The PDK used here is ASAP7 with modified .lib files: the timing, capacitance and power values were changed, while the .lef, .gds and wire RC files are unchanged. All results below are for the modified .lib, and differ from what the original PDK gives.

**config.mk**
```make
export PLATFORM = asap7
export DESIGN_NAME = plru_array
export DESIGN_NICKNAME = d
export VERILOG_FILES = /design/src/rtl/plru_array.sv
export SDC_FILE = /design/constraint.sdc
export NUM_CORES = 1
export LEC_CHECK = 0
export BC_NLDM_LIB_FILES = /design/modified/asap7sc7p5t_AO_RVT_FF_nldm_211120.lib /design/modified/asap7sc7p5t_INVBUF_RVT_FF_nldm_220122.lib /design/modified/asap7sc7p5t_OA_RVT_FF_nldm_211120.lib /design/modified/asap7sc7p5t_SIMPLE_RVT_FF_nldm_211120.lib /design/modified/asap7sc7p5t_SEQ_RVT_FF_nldm_220123.lib
export BUFFER_PORTS_ARGS = -buffer_cell BUFx2_ASAP7_75t_R
export CAP_MARGIN = 5
export CELL_PAD_IN_SITES_DETAIL_PLACEMENT = 2
export CELL_PAD_IN_SITES_GLOBAL_PLACEMENT = 2
export CORE_MARGIN = 1
export CORE_UTILIZATION = 35
export CORNER = BC
export CTS_CLUSTER_DIAMETER = 40
export DETAILED_ROUTE_END_ITERATION = 6
export PLACE_DENSITY_LB_ADDON = 0.1
export SLEW_MARGIN = 20
export SYNTH_ARGS = -nofsm -noshare
export SYNTH_HDL_FRONTEND = slang
export SYNTH_SLANG_ARGS = --single-unit
```
**constraint.sdc**
```tcl
# times in ps, capacitances in fF
create_clock -name clk -period 865 [get_ports clk]
set_clock_uncertainty 10 [all_clocks]
set_input_delay 173 -clock clk [delete_from_list [all_inputs] [get_ports clk]]
set_output_delay 173 -clock clk [all_outputs]
set_load 2 [all_outputs]
```
**src/rtl/plru_array.sv**
```systemverilog
// Multi-set tree pseudo-LRU replacement array with optional per-way valid bits and flush sweep.
// Define PLRU_VALID_EN to enable valid storage, invalid-way-first fill allocation and inval.
module plru_array #(
    parameter int unsigned S_SET = 4,
    parameter int unsigned S_WAY = 2
) (
    input  logic               clk,
    input  logic               rst,
    input  logic               rd_valid,
    input  logic [S_SET-1:0]   rd_set,
    output logic               victim_valid,
    output logic [S_WAY-1:0]   victim_way,
    input  logic               touch_valid,
    input  logic [S_SET-1:0]   touch_set,
    input  logic [S_WAY-1:0]   touch_way,
    input  logic               fill_valid,
    input  logic [S_SET-1:0]   fill_set,
    output logic [S_WAY-1:0]   fill_way,
    input  logic               inval_valid,
    input  logic [S_SET-1:0]   inval_set,
    input  logic [S_WAY-1:0]   inval_way,
    input  logic               flush_req,
    output logic               busy,
    output logic               flush_done
);

    localparam int unsigned NUM_SETS = 1 << S_SET;
    localparam int unsigned NUM_WAYS = 1 << S_WAY;
    localparam int unsigned TREE_W   = NUM_WAYS - 1;

    typedef enum logic {
        IDLE,
        FLUSH
    } state_t;

    // Follow the stored direction bits from the root; way[d] is the decision at depth d.
    function automatic logic [S_WAY-1:0] tree_victim(input logic [TREE_W-1:0] t);
        logic [S_WAY-1:0] node;
        logic [S_WAY-1:0] way;
        node = '0;
        way  = '0;
        for (int unsigned d = 0; d < S_WAY; d++) begin
            for (int unsigned n = 0; n < TREE_W; n++) begin
                if (node == S_WAY'(n)) way[d] = t[n];
            end
            node = S_WAY'(2 * node + 1 + way[d]);
        end
        return way;
    endfunction

    // Point every node on the path to w away from it, making w most recently used.
    function automatic logic [TREE_W-1:0] tree_update(input logic [TREE_W-1:0] t,
                                                      input logic [S_WAY-1:0] w);
        logic [TREE_W-1:0] r;
        logic [S_WAY-1:0]  node;
        r    = t;
        node = '0;
        for (int unsigned d = 0; d < S_WAY; d++) begin
            for (int unsigned n = 0; n < TREE_W; n++) begin
                if (node == S_WAY'(n)) r[n] = ~w[d];
            end
            node = S_WAY'(2 * node + 1 + w[d]);
        end
        return r;
    endfunction

    state_t             state_q, state_d;
    logic [S_SET-1:0]   cnt_q, cnt_d;
    logic               busy_d, done_d;

    logic [TREE_W-1:0]  tree_q [NUM_SETS];
`ifdef PLRU_VALID_EN
    logic [NUM_WAYS-1:0] valid_q [NUM_SETS];
    logic                inval_go;
`else
    logic                unused_inval;
    assign unused_inval = ^{inval_valid, inval_set, inval_way};
`endif

    logic               accept;
    logic               fill_go;
    logic               touch_go;
    logic               tree_we;
    logic [S_SET-1:0]   wr_set;
    logic [S_WAY-1:0]   wr_way;
    logic [TREE_W-1:0]  tree_new;
    logic [TREE_W-1:0]  rd_tree;

    // Flush sequencer next-state logic.
    always_comb begin
        state_d = state_q;
        cnt_d   = cnt_q;
        case (state_q)
            IDLE: begin
                if (flush_req) begin
                    state_d = FLUSH;
                    cnt_d   = '0;
                end
            end
            FLUSH: begin
                if (cnt_q == S_SET'(NUM_SETS - 1)) begin
                    state_d = IDLE;
                    cnt_d   = '0;
                end else begin
                    cnt_d = cnt_q + 1'b1;
                end
            end
            default: state_d = IDLE;
        endcase
        busy_d = (state_d == FLUSH);
        done_d = (state_d == FLUSH) && (cnt_d == S_SET'(NUM_SETS - 1));
    end

    always_ff @(posedge clk) begin
        if (rst) begin
            state_q    <= IDLE;
            cnt_q      <= '0;
            busy       <= 1'b0;
            flush_done <= 1'b0;
        end else begin
            state_q    <= state_d;
            cnt_q      <= cnt_d;
            busy       <= busy_d;
            flush_done <= done_d;
        end
    end

    // Fill allocation: lowest invalid way if any, else the PLRU victim.
    always_comb begin
`ifdef PLRU_VALID_EN
        logic [NUM_WAYS-1:0] fill_valids;
        fill_valids = valid_q[fill_set];
`endif
        fill_way = tree_victim(tree_q[fill_set]);
`ifdef PLRU_VALID_EN
        for (int w = int'(NUM_WAYS) - 1; w >= 0; w--) begin
            if (!fill_valids[w]) fill_way = S_WAY'(w);
        end
`endif
    end

    // Single write per cycle, fill > inval > touch, with read bypass of the tree write.
    always_comb begin
        accept  = (state_q == IDLE);
        fill_go = accept & fill_valid;
`ifdef PLRU_VALID_EN
        inval_go = accept & inval_valid & ~fill_valid;
        touch_go = accept & touch_valid & ~fill_valid & ~inval_valid;
`else
        touch_go = accept & touch_valid & ~fill_valid;
`endif
        tree_we  = fill_go | touch_go;
        wr_set   = fill_go ? fill_set : touch_set;
        wr_way   = fill_go ? fill_way : touch_way;
        tree_new = tree_update(tree_q[wr_set], wr_way);
        rd_tree  = (tree_we && (wr_set == rd_set)) ? tree_new : tree_q[rd_set];
    end

    always_ff @(posedge clk) begin
        if (rst) begin
            victim_valid <= 1'b0;
            victim_way   <= '0;
        end else begin
            victim_valid <= accept & rd_valid;
            if (accept && rd_valid) victim_way <= tree_victim(rd_tree);
        end
    end

    always_ff @(posedge clk) begin
        if (rst) begin
            for (int unsigned s = 0; s < NUM_SETS; s++) begin
                tree_q[s] <= '0;
`ifdef PLRU_VALID_EN
                valid_q[s] <= '0;
`endif
            end
        end else if (state_q == FLUSH) begin
            tree_q[cnt_q] <= '0;
`ifdef PLRU_VALID_EN
            valid_q[cnt_q] <= '0;
`endif
        end else begin
            if (tree_we) tree_q[wr_set] <= tree_new;
`ifdef PLRU_VALID_EN
            if (fill_go)  valid_q[fill_set][fill_way]   <= 1'b1;
            if (inval_go) valid_q[inval_set][inval_way] <= 1'b0;
`endif
        end
    end

endmodule

```
**asap7_excerpts/config.mk**
```make
# Excerpt of asap7/config.mk
# The design's config.mk overrides what is set with ?=.
export DONT_USE_CELLS          = *x1p*_ASAP7* *xp*_ASAP7*
export DONT_USE_CELLS          += SDF* ICG*
export IO_PLACER_H             ?= M4
export IO_PLACER_V             ?= M5
export MIN_ROUTING_LAYER       ?= M2
export MIN_CLK_ROUTING_LAYER   ?= M4
export MAX_ROUTING_LAYER       ?= M7
```
**asap7_excerpts/tech.lef**
```lef
# Excerpt of asap7/lef/asap7_tech_1x_201209.lef
LAYER M1
  TYPE ROUTING ;
  DIRECTION VERTICAL ;
  PITCH 0.036 ;
  WIDTH 0.018 ;
END M1
LAYER M2
  TYPE ROUTING ;
  DIRECTION HORIZONTAL ;
  WIDTH 0.018 ;
  PITCH 0.045 0.036 ;
END M2
LAYER M3
  TYPE ROUTING ;
  DIRECTION VERTICAL ;
  PITCH 0.036 ;
  WIDTH 0.018 ;
END M3
LAYER M4
  TYPE ROUTING ;
  DIRECTION HORIZONTAL ;
  PITCH 0.048 ;
  WIDTH 0.024 ;
END M4
LAYER M5
  TYPE ROUTING ;
  DIRECTION VERTICAL ;
  PITCH 0.048 ;
  WIDTH 0.024 ;
END M5
LAYER M6
  TYPE ROUTING ;
  DIRECTION HORIZONTAL ;
  PITCH 0.064 ;
  WIDTH 0.032 ;
END M6
LAYER M7
  TYPE ROUTING ;
  DIRECTION VERTICAL ;
  PITCH 0.064 ;
  WIDTH 0.032 ;
  TYPE ROUTING ;
  DIRECTION VERTICAL ;
END M7
# Excerpt of asap7/lef/asap7sc7p5t_28_R_1x_220121a.lef
SITE asap7sc7p5t
  CLASS CORE ;
  SIZE 0.054 BY 0.270 ;
END asap7sc7p5t
```
**asap7_excerpts/setRC.tcl**
```tcl
# Excerpt of asap7/setRC.tcl
# Resistance in kohm and capacitance in fF, per um of wire. Final timing uses extracted values instead.
set_layer_rc -layer M2 -resistance 4.62311E-02 -capacitance 1.84542E-01
set_layer_rc -layer M3 -resistance 3.63251E-02 -capacitance 1.53955E-01
set_layer_rc -layer M4 -resistance 2.03083E-02 -capacitance 1.89434E-01
set_layer_rc -layer M5 -resistance 1.93005E-02 -capacitance 1.71593E-01
set_layer_rc -layer M6 -resistance 1.18619E-02 -capacitance 1.76146E-01
set_layer_rc -layer M7 -resistance 1.25311E-02 -capacitance 1.47030E-01
set_wire_rc -signal -resistance 3.23151E-02 -capacitance 1.73323E-01
set_wire_rc -clock -resistance 5.13971E-02 -capacitance 1.44549E-01
```
**asap7_excerpts/modified/cells.lib**
```liberty
/* modified .lib (not the original values) */
/* Excerpt of the modified library that the flow read. It holds, for a selection of cell families,
   the type with the most instances after synthesis (run 1). Some cells of the worst setup path
   after synthesis (run 1) are included. Some of that path's arcs have their delay table, with only
   the index points near the path's slews and loads. Where several tables fit an arc's edges, the
   slowest sets its delay; tables that set no delay on this path are left out. Further tables are
   examples, with their first few index points only. All files have the units and conditions of the
   first. Other cells, attributes and tables are omitted. */
/* /design/modified/asap7sc7p5t_AO_RVT_FF_nldm_211120.lib (modified) */
library (asap7sc7p5t_AO_RVT_FF_nldm_211120) {
  delay_model : table_lookup;
  capacitive_load_unit (1,ff);
  leakage_power_unit : "1pW";
  time_unit : "1ps";
  voltage_unit : "1V";
  nom_voltage : 0.77;
  lu_table_template (delay_template_7x7_x1) {
    variable_1 : input_net_transition;
    variable_2 : total_output_net_capacitance;
  }
  cell (AO21x1_ASAP7_75t_R) {
    area : 0.08748;
    leakage_power () {
      value : 97.598;
    }
    pin (Y) {
      direction : output;
      function : "(A1 * A2) + (B)";
      timing () {
        related_pin : "B";
        timing_sense : positive_unate;
        timing_type : combinational;
        when : "(!A1 * A2)";
        cell_fall (delay_template_7x7_x1) {
          index_1 ("20, 40");
          index_2 ("1.44, 2.88, 5.76");
          values ( \
            "24.6788, 29.2816, 37.6694", \
            "28.6833, 33.3808, 41.8338" \
          );
        }
      }
    }
    pin (A1) {
      direction : input;
      capacitance : 0.632408;
    }
    pin (A2) {
      direction : input;
      capacitance : 0.646856;
    }
    pin (B) {
      direction : input;
      capacitance : 0.647152;
    }
  }
}
/* /design/modified/asap7sc7p5t_INVBUF_RVT_FF_nldm_220122.lib (modified) */
library (asap7sc7p5t_INVBUF_RVT_FF_nldm_211120) {
  lu_table_template (delay_template_7x7_x1) {
    variable_1 : input_net_transition;
    variable_2 : total_output_net_capacitance;
  }
  cell (BUFx2_ASAP7_75t_R) {
    area : 0.0729;
    leakage_power () {
      value : 103.505;
    }
    pin (Y) {
      direction : output;
      function : "A";
    }
    pin (A) {
      direction : input;
      capacitance : 0.54819;
    }
  }
  cell (BUFx4f_ASAP7_75t_R) {
    area : 0.11664;
    pin (Y) {
      direction : output;
      function : "A";
      timing () {
        related_pin : "A";
        timing_sense : positive_unate;
        timing_type : combinational;
        cell_rise (delay_template_7x7_x1) {
          index_1 ("5, 10, 20");
          index_2 ("2.88, 5.76, 11.52");
          values ( \
            "12.4659, 14.8221, 18.9474", \
            "14.0146, 16.3327, 20.4884", \
            "16.6786, 19.0032, 23.1405" \
          );
        }
      }
    }
    pin (A) {
      direction : input;
      capacitance : 1.03545;
    }
  }
  cell (INVx1_ASAP7_75t_R) {
    area : 0.04374;
    leakage_power () {
      value : 37.5086;
    }
    pin (Y) {
      direction : output;
      function : "!A";
      timing () {
        related_pin : "A";
        timing_sense : negative_unate;
        timing_type : combinational;
        cell_rise (delay_template_7x7_x1) {
          index_1 ("5, 10");
          index_2 ("0.72, 1.44, 2.88");
          values ( \
            "4.68473, 6.46604, 9.95413", \
            "6.01789, 7.98289, 11.4553" \
          );
        }
      }
    }
    pin (A) {
      direction : input;
      capacitance : 0.786273;
    }
  }
}
/* /design/modified/asap7sc7p5t_OA_RVT_FF_nldm_211120.lib (modified) */
library (asap7sc7p5t_OA_RVT_FF_nldm_211120) {
  lu_table_template (delay_template_7x7_x1) {
    variable_1 : input_net_transition;
    variable_2 : total_output_net_capacitance;
  }
  power_lut_template (power_template_7x7_x1) {
    variable_1 : input_transition_time;
    variable_2 : total_output_net_capacitance;
  }
  cell (OA211x2_ASAP7_75t_R) {
    area : 0.11664;
    leakage_power () {
      value : 231.826;
    }
    pin (Y) {
      direction : output;
      function : "(A1 * B * C) + (A2 * B * C)";
      internal_power () {
        related_pin : "C";
        when : "(!A1 * A2 * B)";
        rise_power (power_template_7x7_x1) {
          index_1 ("5, 10");
          index_2 ("1.44, 2.88");
          values ( \
            "0.282989, 0.290387", \
            "0.280365, 0.287512" \
          );
        }
      }
    }
    pin (A1) {
      direction : input;
      capacitance : 0.530343;
    }
    pin (A2) {
      direction : input;
      capacitance : 0.559011;
    }
    pin (B) {
      direction : input;
      capacitance : 0.428277;
    }
    pin (C) {
      direction : input;
      capacitance : 0.438316;
    }
  }
  cell (OAI21x1_ASAP7_75t_R) {
    area : 0.11664;
    pin (Y) {
      direction : output;
      function : "(!A1 * !A2) + (!B)";
      timing () {
        related_pin : "A1";
        timing_sense : negative_unate;
        timing_type : combinational;
        cell_rise (delay_template_7x7_x1) {
          index_1 ("10, 20");
          index_2 ("0.72, 1.44, 2.88");
          values ( \
            "8.85563, 10.6849, 14.2917", \
            "11.2926, 13.5553, 17.4188" \
          );
        }
      }
    }
    pin (A1) {
      direction : input;
      capacitance : 1.21443;
    }
    pin (A2) {
      direction : input;
      capacitance : 1.05734;
    }
    pin (B) {
      direction : input;
      capacitance : 1.35131;
    }
  }
}
/* /design/modified/asap7sc7p5t_SIMPLE_RVT_FF_nldm_211120.lib (modified) */
library (asap7sc7p5t_SIMPLE_RVT_FF_nldm_250407) {
  lu_table_template (delay_template_7x7) {
    variable_1 : input_net_transition;
    variable_2 : total_output_net_capacitance;
  }
  power_lut_template (power_template_7x7) {
    variable_1 : input_transition_time;
    variable_2 : total_output_net_capacitance;
  }
  cell (AND2x2_ASAP7_75t_R) {
    area : 0.08748;
    cell_leakage_power : 169.984;
    leakage_power () {
      value : 169.984;
    }
    pin (Y) {
      direction : output;
      function : "(A * B)";
    }
    pin (A) {
      direction : input;
      capacitance : 0.588148;
    }
    pin (B) {
      direction : input;
      capacitance : 0.600091;
    }
  }
  cell (AND4x1_ASAP7_75t_R) {
    area : 0.10206;
    pin (Y) {
      direction : output;
      function : "(A * B * C * D)";
      timing () {
        related_pin : "D";
        timing_sense : positive_unate;
        timing_type : combinational;
        cell_rise (delay_template_7x7) {
          index_1 ("5, 10, 20, 40");
          index_2 ("1.44, 2.88, 5.76");
          values ( \
            "39.8173, 47.7099, 61.3939", \
            "40.7859, 48.6685, 62.3578", \
            "42.4806, 50.3572, 64.0526", \
            "44.9378, 52.9442, 66.7769" \
          );
        }
      }
    }
    pin (A) {
      direction : input;
      capacitance : 0.683894;
    }
    pin (B) {
      direction : input;
      capacitance : 0.638413;
    }
    pin (C) {
      direction : input;
      capacitance : 0.636595;
    }
    pin (D) {
      direction : input;
      capacitance : 0.655258;
    }
  }
  cell (NAND2x1_ASAP7_75t_R) {
    area : 0.08748;
    cell_leakage_power : 83.9762;
    leakage_power () {
      value : 83.9762;
    }
    pin (Y) {
      direction : output;
      function : "(!A) + (!B)";
      timing () {
        related_pin : "B";
        timing_sense : negative_unate;
        timing_type : combinational;
        cell_fall (delay_template_7x7) {
          index_1 ("10, 20");
          index_2 ("0.72, 1.44, 2.88");
          values ( \
            "8.45186, 10.9437, 15.0503", \
            "10.236, 13.5438, 18.8004" \
          );
        }
      }
    }
    pin (A) {
      direction : input;
      capacitance : 1.33794;
    }
    pin (B) {
      direction : input;
      capacitance : 1.33988;
    }
  }
  cell (NOR2x1_ASAP7_75t_R) {
    area : 0.08748;
    cell_leakage_power : 71.103;
    leakage_power () {
      value : 71.103;
    }
    pin (Y) {
      direction : output;
      function : "(!A * !B)";
    }
    pin (A) {
      direction : input;
      capacitance : 1.39448;
    }
    pin (B) {
      direction : input;
      capacitance : 1.41336;
    }
  }
  cell (NOR3x1_ASAP7_75t_R) {
    area : 0.16038;
    pin (Y) {
      direction : output;
      function : "(!A * !B * !C)";
      timing () {
        related_pin : "C";
        timing_sense : negative_unate;
        timing_type : combinational;
        cell_fall (delay_template_7x7) {
          index_1 ("20, 40");
          index_2 ("0.72, 1.44, 2.88");
          values ( \
            "18.6453, 21.3557, 26.2364", \
            "24.4141, 27.8578, 33.8903" \
          );
        }
      }
    }
    pin (A) {
      direction : input;
      capacitance : 1.83709;
    }
    pin (B) {
      direction : input;
      capacitance : 1.78751;
    }
    pin (C) {
      direction : input;
      capacitance : 1.73722;
    }
  }
  cell (OR3x1_ASAP7_75t_R) {
    area : 0.08748;
    cell_leakage_power : 120.131;
    leakage_power () {
      value : 120.131;
    }
    pin (Y) {
      direction : output;
      function : "(A) + (B) + (C)";
      timing () {
        related_pin : "A";
        timing_sense : positive_unate;
        timing_type : combinational;
        cell_rise (delay_template_7x7) {
          index_1 ("5, 10, 20");
          index_2 ("0.72, 1.44, 2.88");
          values ( \
            "11.4834, 13.876, 18.3607", \
            "13.101, 15.4967, 19.99", \
            "15.3106, 17.7408, 22.2956" \
          );
        }
      }
      internal_power () {
        related_pin : "C";
        rise_power (power_template_7x7) {
          index_1 ("5, 10");
          index_2 ("0.72, 1.44, 2.88");
          values ( \
            "0.317517, 0.327908, 0.336436", \
            "0.309612, 0.317875, 0.327661" \
          );
        }
      }
    }
    pin (A) {
      direction : input;
      capacitance : 0.634084;
    }
    pin (B) {
      direction : input;
      capacitance : 0.594791;
    }
    pin (C) {
      direction : input;
      capacitance : 0.62688;
    }
  }
  cell (XNOR2x2_ASAP7_75t_R) {
    area : 0.16038;
    cell_leakage_power : 242.353;
    leakage_power () {
      value : 242.353;
    }
    pin (Y) {
      direction : output;
      function : "(A * B) + (!A * !B)";
      timing () {
        related_pin : "A";
        timing_sense : non_unate;
        timing_type : combinational;
        cell_rise (delay_template_7x7) {
          index_1 ("5, 10, 20");
          index_2 ("1.44, 2.88, 5.76");
          values ( \
            "30.8956, 34.274, 40.3395", \
            "32.6171, 36.0036, 42.063", \
            "35.6302, 39.0124, 45.0874" \
          );
        }
      }
    }
    pin (A) {
      direction : input;
      capacitance : 1.46102;
    }
    pin (B) {
      direction : input;
      capacitance : 1.36936;
    }
  }
}
/* /design/modified/asap7sc7p5t_SEQ_RVT_FF_nldm_220123.lib (modified) */
library (asap7sc7p5t_SEQ_RVT_FF_nldm_220123) {
  lu_table_template (delay_template_7x7) {
    variable_1 : input_net_transition;
    variable_2 : total_output_net_capacitance;
  }
  power_lut_template (passive_power_template_7x1) {
    variable_1 : input_transition_time;
  }
  cell (DFFHQNx1_ASAP7_75t_R) {
    area : 0.2916;
    leakage_power () {
      value : 229.061;
    }
    pin (QN) {
      direction : output;
      function : "IQN";
      timing () {
        related_pin : "CLK";
        timing_sense : non_unate;
        timing_type : rising_edge;
        cell_rise (delay_template_7x7) {
          index_1 ("5, 10, 20");
          index_2 ("0.72, 1.44");
          values ( \
            "28.6917, 31.5233", \
            "30.0286, 32.8264", \
            "32.2079, 35.0412" \
          );
        }
      }
    }
    pin (CLK) {
      direction : input;
      capacitance : 0.709934;
      internal_power () {
        when : "(!D * !QN)";
        fall_power (passive_power_template_7x1) {
          index_1 ("5, 10");
          values ( \
            "0.635046, 0.62992" \
          );
        }
      }
    }
    pin (D) {
      direction : input;
      capacitance : 0.845036;
    }
    ff (IQN,IQNN) {
      clocked_on : "CLK";
      next_state : "!D";
    }
  }
}
```
The following results are with the modified .lib, not the original.
-- Word-level counts from Yosys, hierarchy flattened
Memory sizes are Yosys's and may differ from the RTL's.
Cells that the tools add are included.
- register bits: 9
- RAM bits: 48
- input port bits: 27
- output and inout port bits: 7
- word-level logic and storage cells: 69
- memories: 1
- memories (name ; depth ; width ; rd ports ; clocked after Yosys merged registers in ; write ports ; line ; source):
    tree_q ; 16 ; 3 ; 3 ; 0 ; 16 ; 71 ; logic [TREE_W-1:0] tree_q [NUM_SETS];
- add/subtract/negate cells: 4
- equal/unequal tests: 9
- mux-type cells: 33
- bitwise operators: 9
- reduce and logical (&&, ||, !) cells: 8
- operator list (operator ; count):
    $mux 1 ; 22
    $mux 4 ; 5
    $mux 3 ; 3
    $eq 4x4->1 const B ; 2
    $pmux 4 s2 ; 1
    $add 1x1->2 const A ; 3
    $eq 2x1->1 const B ; 3
    $eq 2x2->1 const B ; 3
    $logic_not 2->1 ; 3
    $reduce_or 3->1 ; 2
    $add 4x1->4 const B ; 1
    $and 1x1->1 ; 4
    $eq 4x4->1 ; 1
    $not 1->1 ; 4
    $logic_and 1x1->1 ; 3
    $mux 2 ; 1
    $pmux 1 s2 ; 1
    $or 1x1->1 ; 1

-- Longest topological paths before layout
Gate-level depths: netlist (run 1).
An unclocked memory read counts as a cell.
- depth after elaboration: 16
- depth in mapped cells: 13
- gate-level depth less buffers: 8

-- Worst setup path after synthesis (run 1)
No wires, ideal clock.
- kind: input to output
- from: input fill_set[0]
- to: output fill_way[1]
- arrival: 362.4 ps
- required time: 682.0 ps
- setup slack: 319.6 ps
- stages: 9
- path buffers: 3
- path through: BUFx4f BUFx4f BUFx4f NAND2x1 OA211x2 OAI21x1 AND4x1 NOR3x1 AO21x1
- longest elaborated chain between the ends: 6
- elaborated cells on any way between the ends: 8
- those cells by class: add/sub (1); eq/ne (2); mux (3); reduce/logical (1); memory (1)
- RTL lines (element ; line ; source):
    start: declaration ; 17 ; input logic [S_SET-1:0] fill_set,
    $mem_v2 16x3 * ; - ;
    $add 1x1->2 ; 46 ; node = S_WAY'(2 * node + 1 + way[d]);
    $logic_not 2->1 ; 44 ; if (node == S_WAY'(n)) way[d] = t[n];
    $mux 1 (2 in series) ; 44 ;
    $mux 1 * ; 44 ;
    end: declaration ; 18 ; output logic [S_WAY-1:0] fill_way,
Every way passes the cells marked *; elsewhere a longest branch is shown, timed or not.

-- Worst setup path after layout (run 1)
Same ends and word-level chain as after synthesis.

-- Use of the excerpt's cells after synthesis (run 1)
- cells by type (cell type ; count ; area of all instances (um^2)):
    OR3x1 ; 68 ; 5.949
    NAND2x1 ; 67 ; 5.861
    OA211x2 ; 62 ; 7.232
    DFFHQNx1 ; 57 ; 16.621
    OAI21x1 ; 55 ; 6.415
    INVx1 ; 51 ; 2.231
    BUFx2 ; 30 ; 2.187
    AND2x2 ; 24 ; 2.100
    AO21x1 ; 17 ; 1.487
    NOR2x1 ; 7 ; 0.612
    BUFx4f ; 4 ; 0.467
    AND4x1 ; 4 ; 0.408
    NOR3x1 ; 3 ; 0.481
    XNOR2x2 ; 3 ; 0.481
    types not in the excerpt (25) ; 95 ; 12.641
    total ; 547 ; 65.173

-- Slew, load and delay along the worst setup path after synthesis (run 1)
No wires, ideal clock.
- kind: input to output
- arrival at the input port: 173.0 ps
- arcs (cell type ; timing arc ; edges ; slew at the input (ps) ; load capacitance (fF) ; arc delay (ps)):
    BUFx4f ; A->Y ; rise->rise ; 0.0 ; 9.55 ; 16.0
    BUFx4f ; A->Y ; rise->rise ; 17.5 ; 6.68 ; 19.0
    BUFx4f ; A->Y ; rise->rise ; 13.5 ; 7.22 ; 18.3
    NAND2x1 ; B->Y ; rise->fall ; 14.2 ; 0.43 ; 8.1
    OA211x2 ; C->Y ; fall->fall ; 10.4 ; 1.20 ; 27.5
    OAI21x1 ; A1->Y ; fall->rise ; 10.3 ; 0.66 ; 8.8
    AND4x1 ; D->Y ; rise->rise ; 10.5 ; 1.67 ; 42.1
    NOR3x1 ; C->Y ; rise->fall ; 26.2 ; 1.18 ; 22.3
    AO21x1 ; B->Y ; fall->fall ; 24.2 ; 2.00 ; 27.3
- arrival: 362.4 ps
- required time: 682.0 ps
- setup slack: 319.6 ps

The following results are with the modified .lib, not the original.
==> results.json, run 1 <==
{
  "cts_setup_buffers": 0,
  "synth.distinct_cells": 39,
  "placed_area_um2": 66.0,
  "synth.net_count": 574,
  "num_vias": 4986,
  "path_clk_slew_ps": 19,
  "final_net_count": 568,
  "grt_setup_unrepaired": "false",
  "grt_pass1_wl_mm": 2.72,
  "p_sw_frac": 0.390,
  "max-cap-violations": 0,
  "syn_to_final_growth_pct": 3.42,
  "p_leak_uw": 0.0682,
  "finalMaxSlewViolations": 0,
  "dp_hpwl_mm": 1.37,
  "cts.sinks": 57,
  "insertion_delay_ps": 48,
  "hold_viol": 0,
  "finalCritPeriodShare": 0.731,
  "first_global_vias": 4707,
  "yosysSeqAreaShare": 0.255,
  "drt-total-wl_mm": 1.80,
  "die_h_um": 15.6,
  "ys.warnings.count": 1,
  "gr-total-overflow": 0,
  "setup_viol": 0,
  "n_antenna_cell": 0,
  "hold_buffers": 0,
  "chipWidth_um": 15.6,
  "setup_tns_ps": 0,
  "grt_max_degree": 53,
  "core-area_um2": 184,
  "p_int_uw": 142,
  "holdWs_ps": 29.4,
  "synthCells": 547,
  "crit_path_end_kind": "output port",
  "seqPwrFrac": 0.389,
  "switchingPower_uw": 91.0,
  "critPathArrivalTime_ps": 450,
  "start_kind": "primary input",
  "cts_root_buf": "BUFx4",
  "hp-class": "register to register",
  "boundaryPins": 34,
  "fin_ws_ps": 232,
  "period_needed_ps": 633,
  "pwr_density_cell_nw_per_um2": 3460,
  "peakVddDrop_uv": 799,
  "crit_fanout": 35,
  "drtIter0Drc": 154,
  "final_area_um2": 67.4,
  "worstMarginPinSlew_ps": 222,
  "drc_errors": 0,
  "dr.pass1.iters": 2,
  "crit_type": "primary input to output port",
  "start_util": 0.355,
  "drive_gt1_frac": 0.310,
  "dp_slack_ps": 239,
  "cts_tree": "done",
  "max_slew_margin": 0.305,
  "syn-cell-area_um2": 65.2,
  "cts_buffer_depth": 2,
  "pwr-share-comb": 0.309,
  "crit_required_ps": 682,
  "rows": 50,
  "place_congestion": 0.556,
  "outcome": "finished, final reports clean",
  "synth.avg_cell_area_um2": 0.119,
  "vias_per_cell": 7.73,
  "htreeDepth": 3,
  "pwr-share-clk": 0.302,
  "grt_use_total": 0.0911,
  "synth_seq_cells": 57,
  "max_freq_mhz": 1580,
  "post_cts_resize_count": 0,
  "ant_nets": 0,
  "io_buffer_count": 26,
  "die_area_um2": 245,
  "cts_buffers": 9,
  "wire_per_inst_um": 2.79
}
-- worst max-delay path, cell delays in order --
cell	delay [ps]
BUFx2	48
INVx1	30
OA211x2	37
OR4x1	31
AND4x1	49
NOR3x1	26
AO21x1	20
BUFx2	16
-- area by class of cell --
cell class | instances | area [um2]
fillers | 1118 | 116
clock inverters | 5 | 0.350
flip-flops and latches | 57 | 16.6
clock buffers | 10 | 1.04
inverters | 52 | 2.29
repair buffers | 26 | 1.90
well taps | 100 | 2.92
multi-input cells | 395 | 42.3
-- per-stage QoR --
| step | util | cells | total power [uW] |
|---|---|---|---|
| after floorplan | - | 547 | 159 |
| after global placement | 0.359 | 630 | 165 |
| after detailed placement | 0.359 | 630 | 166 |
| after CTS | 0.367 | 645 | 234 |
| after global routing | 0.367 | 645 | 240 |
| final | 0.367 | 645 | 233 |
-- cell usage in the layout, fill, tap and decap left out, types with 7 or more instances in the layout --
master / count
AND3x1: 14
INVx1: 51
NOR2x1: 7
BUFx2: 26
OA21x2: 11
AND2x4: 7
BUFx4: 9
AOI21x1: 8
OA211x2: 62
OR4x1: 9
AO21x1: 17
AND2x2: 24
DFFHQNx1: 57
OR3x1: 68
OAI21x1: 55
NAND2x1: 67
-- power by group through the flow --
| stage | combinational [uW] | clock [uW] | sequential (uW) |
|---|---|---|---|
| CTS | 72.1 | 71.5 | 90.8 |
| finish | 72.0 | 70.3 | 90.8 |
| detailed placement | 71.9 | 0 | 94.1 |
| global route | 75.0 | 74.6 | 90.8 |
| floorplan | 65.4 | 0 | 93.1 |
| global placement | 71.4 | 0 | 94.0 |
-- layer usage --
metal | track usage | vias up | wire (um)
M1 | - | 1916 | -
M2 | 0.230 | 2865 | 842
M3 | 0.177 | 175 | 855
M4 | 0.0174 | 30 | 69
M5 | 0.0176 | 0 | 35
M6 | 0 | 0 | 0
M7 | 0 | - | 0
-- synth_stat cells (all sizes together) --
cell type	instances	area share
AND2	31	0.048
AND3	15	0.022
AND4	4	0.0063
AND5	2	0.0063
AO21	18	0.024
AO211	5	0.018
AO22	1	0.0020
AO221	2	0.0045
AOI21	8	0.014
AOI211	6	0.016
AOI221	3	0.0094
BUF	43	0.061
DFFHQN	57	0.26
INV	52	0.035
NAND2	68	0.092
NAND3	2	0.0049
NOR2	9	0.014
NOR3	3	0.0074
OA21	11	0.017
OA211	62	0.11
OA221	2	0.0072
OAI21	55	0.098
OR2	6	0.0081
OR3	68	0.091
OR4	9	0.014
XNOR2	4	0.010
XOR2	1	0.0025
-- worst paths after layout --
kind	to	startpoint	slack, ps	depth (start not counted)
worst max-delay path	fill_way[1]	fill_set[0]	232	8
worst min-delay path	state_q$_SDFF_PP0_	cnt_q[3]$_SDFF_PP0_	29	1
worst max register to register	tree_q[9][1]$_SDFFCE_PN0P_	state_q$_SDFF_PP0_	414	8
worst min register to register	state_q$_SDFF_PP0_	cnt_q[3]$_SDFF_PP0_	29	1
-- kinds of logic after synthesis --
family	after synthesis	synth area share
DFF	57	0.255
and+or+nand+nor	217	0.314
AOI/OAI and AO/OA	173	0.322
buffers and inverters	95	0.0960
xor gates and xnor gates	5	0.0125
-- registers in the layout, indices dropped and copies added (netlist names) --
register and cells:
tree_q 48, flush_done 1, cnt_q 4, state_q 1, victim_way 2, victim_valid 1
Power figures use the tool's default switching activity.
==> inputs of run 2 (changes only) <==
- clock period: 865 -> 635 ps (I/O delays scaled with it)
The following results are with the modified .lib, not the original.
==> results.json, run 2 (synthesis results as in run 1) <==
{
  "crit_path_end_kind": "output port",
  "place_congestion": 0.562,
  "ant_nets": 0,
  "holdWs_ps": 30.3,
  "die_h_um": 15.6,
  "path_clk_slew_ps": 21,
  "p_leak_uw": 0.0688,
  "start_kind": "primary input",
  "crit_chain": "BUFx2, INVx1, OA211x2, OR4x1, AND4x1, NOR3x1, AO21x1, BUFx2",
  "die_area_um2": 245,
  "placed_area_um2": 66.4,
  "cts_buffers": 9,
  "hold_viol": 0,
  "setup_tns_ps": 0,
  "crit_type": "primary input to output port",
  "reg_top3": "tree_q: 48 flops, cnt_q: 4 flops, victim_way: 2 flops",
  "grt_pass1_wl_mm": 2.66,
  "io_buffer_count": 26,
  "critPathArrivalTime_ps": 389,
  "pwr_density_cell_nw_per_um2": 4810,
  "crit_fanout": 22,
  "cts_buffer_depth": 2,
  "busiest_layer": "M2",
  "final_area_um2": 68.1,
  "grt_use_total": 0.0893,
  "layout_commonest_cell": "OR3x1",
  "largest_reg_flops": 48,
  "chipWidth_um": 15.6,
  "cts_root_buf": "BUFx4",
  "vias_per_cell": 7.76,
  "grt_setup_unrepaired": "false",
  "rows": 50,
  "rr_worst_depth": 8,
  "outcome": "finished, final reports clean",
  "hp-class": "register to register",
  "m4_usage": 0.0130,
  "core-area_um2": 184,
  "hold_start": "cnt_q[3]$_SDFF_PP0_",
  "top_register": "tree_q",
  "max-cap-violations": 0,
  "start_util": 0.355,
  "hold_depth": 1,
  "grt_util_m3": 0.175,
  "finalCritPeriodShare": 0.828,
  "finalMaxSlewViolations": 0,
  "post_cts_resize_count": 0,
  "cts_setup_buffers": 0,
  "syn_to_final_growth_pct": 4.54,
  "setup_viol": 0,
  "m2_usage": 0.225,
  "num_vias": 5046,
  "final_net_count": 572,
  "dp_hpwl_mm": 1.38,
  "dp_slack_ps": 112,
  "wire_per_inst_um": 2.76,
  "drtIter0Drc": 112,
  "first_global_vias": 4710,
  "crit_top_cell": "BUFx2",
  "max_freq_mhz": 1900,
  "insertion_delay_ps": 49,
  "r2r_start": "state_q$_SDFF_PP0_",
  "cts.sinks": 57,
  "boundaryPins": 34,
  "grt_max_degree": 49,
  "cp-startpoint": "fill_set[1]",
  "dr.pass1.iters": 4,
  "gr-total-overflow": 0,
  "drive_gt1_frac": 0.316,
  "fin_ws_ps": 109,
  "n_antenna_cell": 0,
  "hold_buffers": 0,
  "cts_tree": "done",
  "layout_common_cells": "OR3x1 (68), NAND2x1 (67), OA211x2 (62), DFFHQNx1 (57), OAI21x1 (55)",
  "drt-total-wl_mm": 1.79,
  "crit_required_ps": 498,
  "cp_slowest_stage_delay_ps": 68,
  "drc_errors": 0,
  "crit_slowest_cell": "AND4x1",
  "peakVddDrop_uv": 1140,
  "period_needed_ps": 526,
  "htreeDepth": 3,
  "worstMarginPinSlew_ps": 166,
  "max_slew_margin": 0.482
}
## run 2: changes by cell type in the layout (fill, tap and decap cells not counted), sizes merged
cell,change
BUF,+3
INV,+1
CKINVDC,+1
## run 2: path summary, 6_finish.rpt
path,endpoint,slack [ps]
hold / removal,state_q$_SDFF_PP0_,30
hold reg to reg,state_q$_SDFF_PP0_,30
setup reg to reg,tree_q[13][1]$_SDFFCE_PN0P_,205
setup / recovery,fill_way[1],109
## run 2: final cells by class
type                       count  area (um2)
fill                        1142         116
multi-input combinational    395        42.3
sequential                    57        16.6
tap                          100        2.92
inverter                      52        2.29
timing repair buffer          30        2.25
clock buffer                   9       0.919
clock inverter                 7       0.846
## run 2: stage by stage
step | cells | total power [uW] | utilization
finish | 650 | 328 | 0.371
global route | 650 | 338 | 0.371
CTS | 650 | 330 | 0.371
detailed placement | 634 | 226 | 0.361
global placement | 634 | 226 | 0.361
floorplan | 547 | 216 | -
## run 2: routing by layer
layer	up-vias	routed length, um
M7	-	0
M2	2909	832
M5	0	42
M3	170	852
M1	1925	-
M6	0	0
M4	42	65
## run 2: critical path, delay by kind of cell
kind	cells	cell delay, ps
AND/OR/NAND/NOR	3	116
buffers and inverters	3	86
AO/OA/AOI/OAI	2	50
## run 2: report_power, final
part	internal, uW	switching [uW]
registers	120	3.55
clock network	32.0	74.5
logic	41.7	56.3
==> inputs of run 3 (changes only) <==
- ABC_AREA: default -> 1
- clock period: 635 -> 489 ps (I/O delays scaled with it)
The following results are with the modified .lib, not the original.
==> results.json, run 3 <==
{
  "holdWs_ps": 20.4,
  "n_antenna_cell": 0,
  "grt_max_degree": 29,
  "drive_gt1_frac": 0.182,
  "setup_viol": 0,
  "switchingPower_uw": 189,
  "synth.avg_cell_area_um2": 0.116,
  "max_freq_mhz": 2310,
  "hold_viol": 0,
  "place_congestion": 0.550,
  "cp_slowest_stage_delay_ps": 33,
  "crit_type": "primary input to output port",
  "cts_setup_buffers": 0,
  "ant_nets": 0,
  "boundaryPins": 34,
  "yosys-top-cells-count": "OAI21x1 (98), INVx1 (96), DFFHQNx1 (57), OAI22x1 (57), NAND2x1 (48)",
  "synthCells": 564,
  "io_buffer_count": 26,
  "peakVddDrop_uv": 1520,
  "die_area_um2": 245,
  "hold_buffers": 0,
  "layout_commonest_cell": "OAI21x1",
  "largest_reg_flops": 48,
  "critPathArrivalTime_ps": 325,
  "core-area_um2": 184,
  "first_global_vias": 4719,
  "pwr-share-comb": 0.333,
  "post_cts_resize_count": 0,
  "synth.distinct_cells": 31,
  "gr-total-overflow": 0,
  "synth.area.top_cells": "DFFHQNx1 (25%), OAI21x1 (18%), OAI22x1 (13%), INVx1 (6.4%), NAND2x1 (6.4%)",
  "cts_buffers": 9,
  "worstMarginPinSlew_ps": 119,
  "rows": 50,
  "cts.sinks": 57,
  "outcome": "finished, final reports clean",
  "period_needed_ps": 433,
  "pwr_density_cell_nw_per_um2": 6250,
  "top_register": "tree_q",
  "rr_worst_depth": 10,
  "min_to": "tree_q[7][0]$_SDFFCE_PN0P_",
  "post-place-cells": 667,
  "max-cap-violations": 0,
  "cts_root_buf": "BUFx4",
  "dr.pass1.iters": 3,
  "chipWidth_um": 15.7,
  "layout_common_cells": "OAI21x1 (98), INVx1 (96), OAI22x1 (57), DFFHQNx1 (57), NAND2x1 (48)",
  "crit_path_end_kind": "output port",
  "grt_pass1_wl_mm": 2.63,
  "yosysMostFrequentCell": "OAI21x1",
  "reg_top3": "tree_q: 48 flops, cnt_q: 4 flops, victim_way: 2 flops",
  "cts_tree": "done",
  "dp_slack_ps": 50.5,
  "drtIter0Drc": 67,
  "p_leak_uw": 0.0580,
  "num_vias": 4902,
  "seqPwrFrac": 0.371,
  "finalCritPeriodShare": 0.885,
  "pwr-share-clk": 0.296,
  "p_int_uw": 243,
  "crit_slowest_cell": "BUFx2",
  "cts_buffer_depth": 2,
  "crit_top_cell": "OAI21x1",
  "r2r_end": "tree_q[13][2]$_SDFFCE_PN0P_",
  "synth_ff_type": "DFFHQNx1",
  "crit_required_ps": 381,
  "yosysTopAreaCell": "DFFHQNx1",
  "htreeDepth": 3,
  "hold_start": "tree_q[7][0]$_SDFFCE_PN0P_",
  "hp-class": "register to register",
  "path_clk_slew_ps": 19,
  "synth_seq_cells": 57,
  "dp_hpwl_mm": 1.40,
  "instances_no_fill": 683,
  "start_kind": "primary input",
  "rrSetupSlack_ps": 95,
  "synth-async-reset-ratio": 0,
  "power_uw": 432,
  "crit_chain": "BUFx2, INVx1, BUFx3, OAI21x1, OAI21x1, NOR2x1, OAI22x1, OAI21x1, OA21x2, INVx1, BUFx2",
  "syn-cell-area_um2": 65.3,
  "vias_per_cell": 7.18,
  "die_h_um": 15.7,
  "grt_setup_unrepaired": "false",
  "wire_per_inst_um": 2.55,
  "max_slew_margin": 0.628,
  "p_sw_frac": 0.437,
  "yosysSeqAreaShare": 0.255,
  "crit_fanout": 16,
  "insertion_delay_ps": 48,
  "synth.net_count": 591,
  "syn_to_final_growth_pct": 5.87,
  "final_net_count": 605,
  "r2r_start": "state_q$_SDFF_PP0_",
  "ys.warnings.count": 1,
  "drc_errors": 0,
  "grt_use_total": 0.0881,
  "fin_ws_ps": 56.2,
  "setup_tns_ps": 0,
  "finalMaxSlewViolations": 0,
  "synth_top_area_share": 0.255,
  "hold_depth": 1,
  "start_util": 0.355,
  "drt-total-wl_mm": 1.74
}
[run 3: cell count changes after synthesis, moves of 11 or more]
cell / delta
AND2x2: -21
AO21x1: +27
AOI21x1: +11
BUFx2: -16
INVx1: +45
NAND2x1: -19
NOR2x1: +40
OA211x2: -62
OA21x2: +12
OAI21x1: +43
OAI22x1: +57
OR3x1: -67
OR4x2: +14
[run 3: kinds of logic after synthesis]
group | share of synthesized area
flip-flops | 0.255
buffers and inverters | 0.118
AND/OR/NAND/NOR | 0.189
AO/OA/AOI/OAI | 0.436
XOR/XNOR | 0.00246
[run 3: through the flow]
stage / util / instance area (um2)
after floorplan: - / 65.3
after global placement: 0.368 / 67.7
after detailed placement: 0.368 / 67.7
after CTS: 0.376 / 69.1
after global routing: 0.376 / 69.1
final: 0.376 / 69.1
[run 3: per-layer routing]
metal / vias up / GRT usage / wire, um
M7: - / 0 / 0
M6: 0 / 0 / 0
M5: 0 / 0.0201 / 37
M4: 33 / 0.0109 / 37
M3: 112 / 0.175 / 834
M2: 2825 / 0.219 / 833
M1: 1932 / - / -
[run 3: worst max path at each step]
stage               cells after the start                          to  slack, ps   startpoint
global placement                       12  tree_q[7][2]$_SDFFCE_PN0P_         53  fill_set[0]
CTS                                    11                 fill_way[1]         56  fill_set[0]
global route                           11                 fill_way[1]         45  fill_set[0]
detailed placement                     12  tree_q[6][2]$_SDFFCE_PN0P_         51  fill_set[0]
floorplan                              10                 fill_way[1]        130  fill_set[0]
finish                                 11                 fill_way[1]         56  fill_set[0]
[run 3: final cells by class]
cell class | instances | area (um2)
fillers | 1179 | 115
multi-input cells | 374 | 40.9
flip-flops and latches | 57 | 16.6
inverters | 101 | 4.51
well taps | 100 | 2.92
repair buffers | 35 | 2.68
clock buffers | 9 | 0.919
clock inverters | 7 | 0.539
[run 3: power groups by stage]
| stage | Sequential (uW) | Clock, uW | Combinational, uW |
|---|---|---|---|
| 2_1_floorplan | 164 | 0 | 129 |
| 3_3_place_gp | 166 | 0 | 143 |
| 3_5_place_dp | 166 | 0 | 145 |
| 4_1_cts | 160 | 129 | 145 |
| 5_1_grt | 160 | 135 | 151 |
| 6_report | 160 | 128 | 144 |
[run 3: critical path, delay by kind of cell]
kind	cells	cell delay, ps
AO/OA/AOI/OAI	5	88
AND/OR/NAND/NOR	1	17
buffers and inverters	5	105
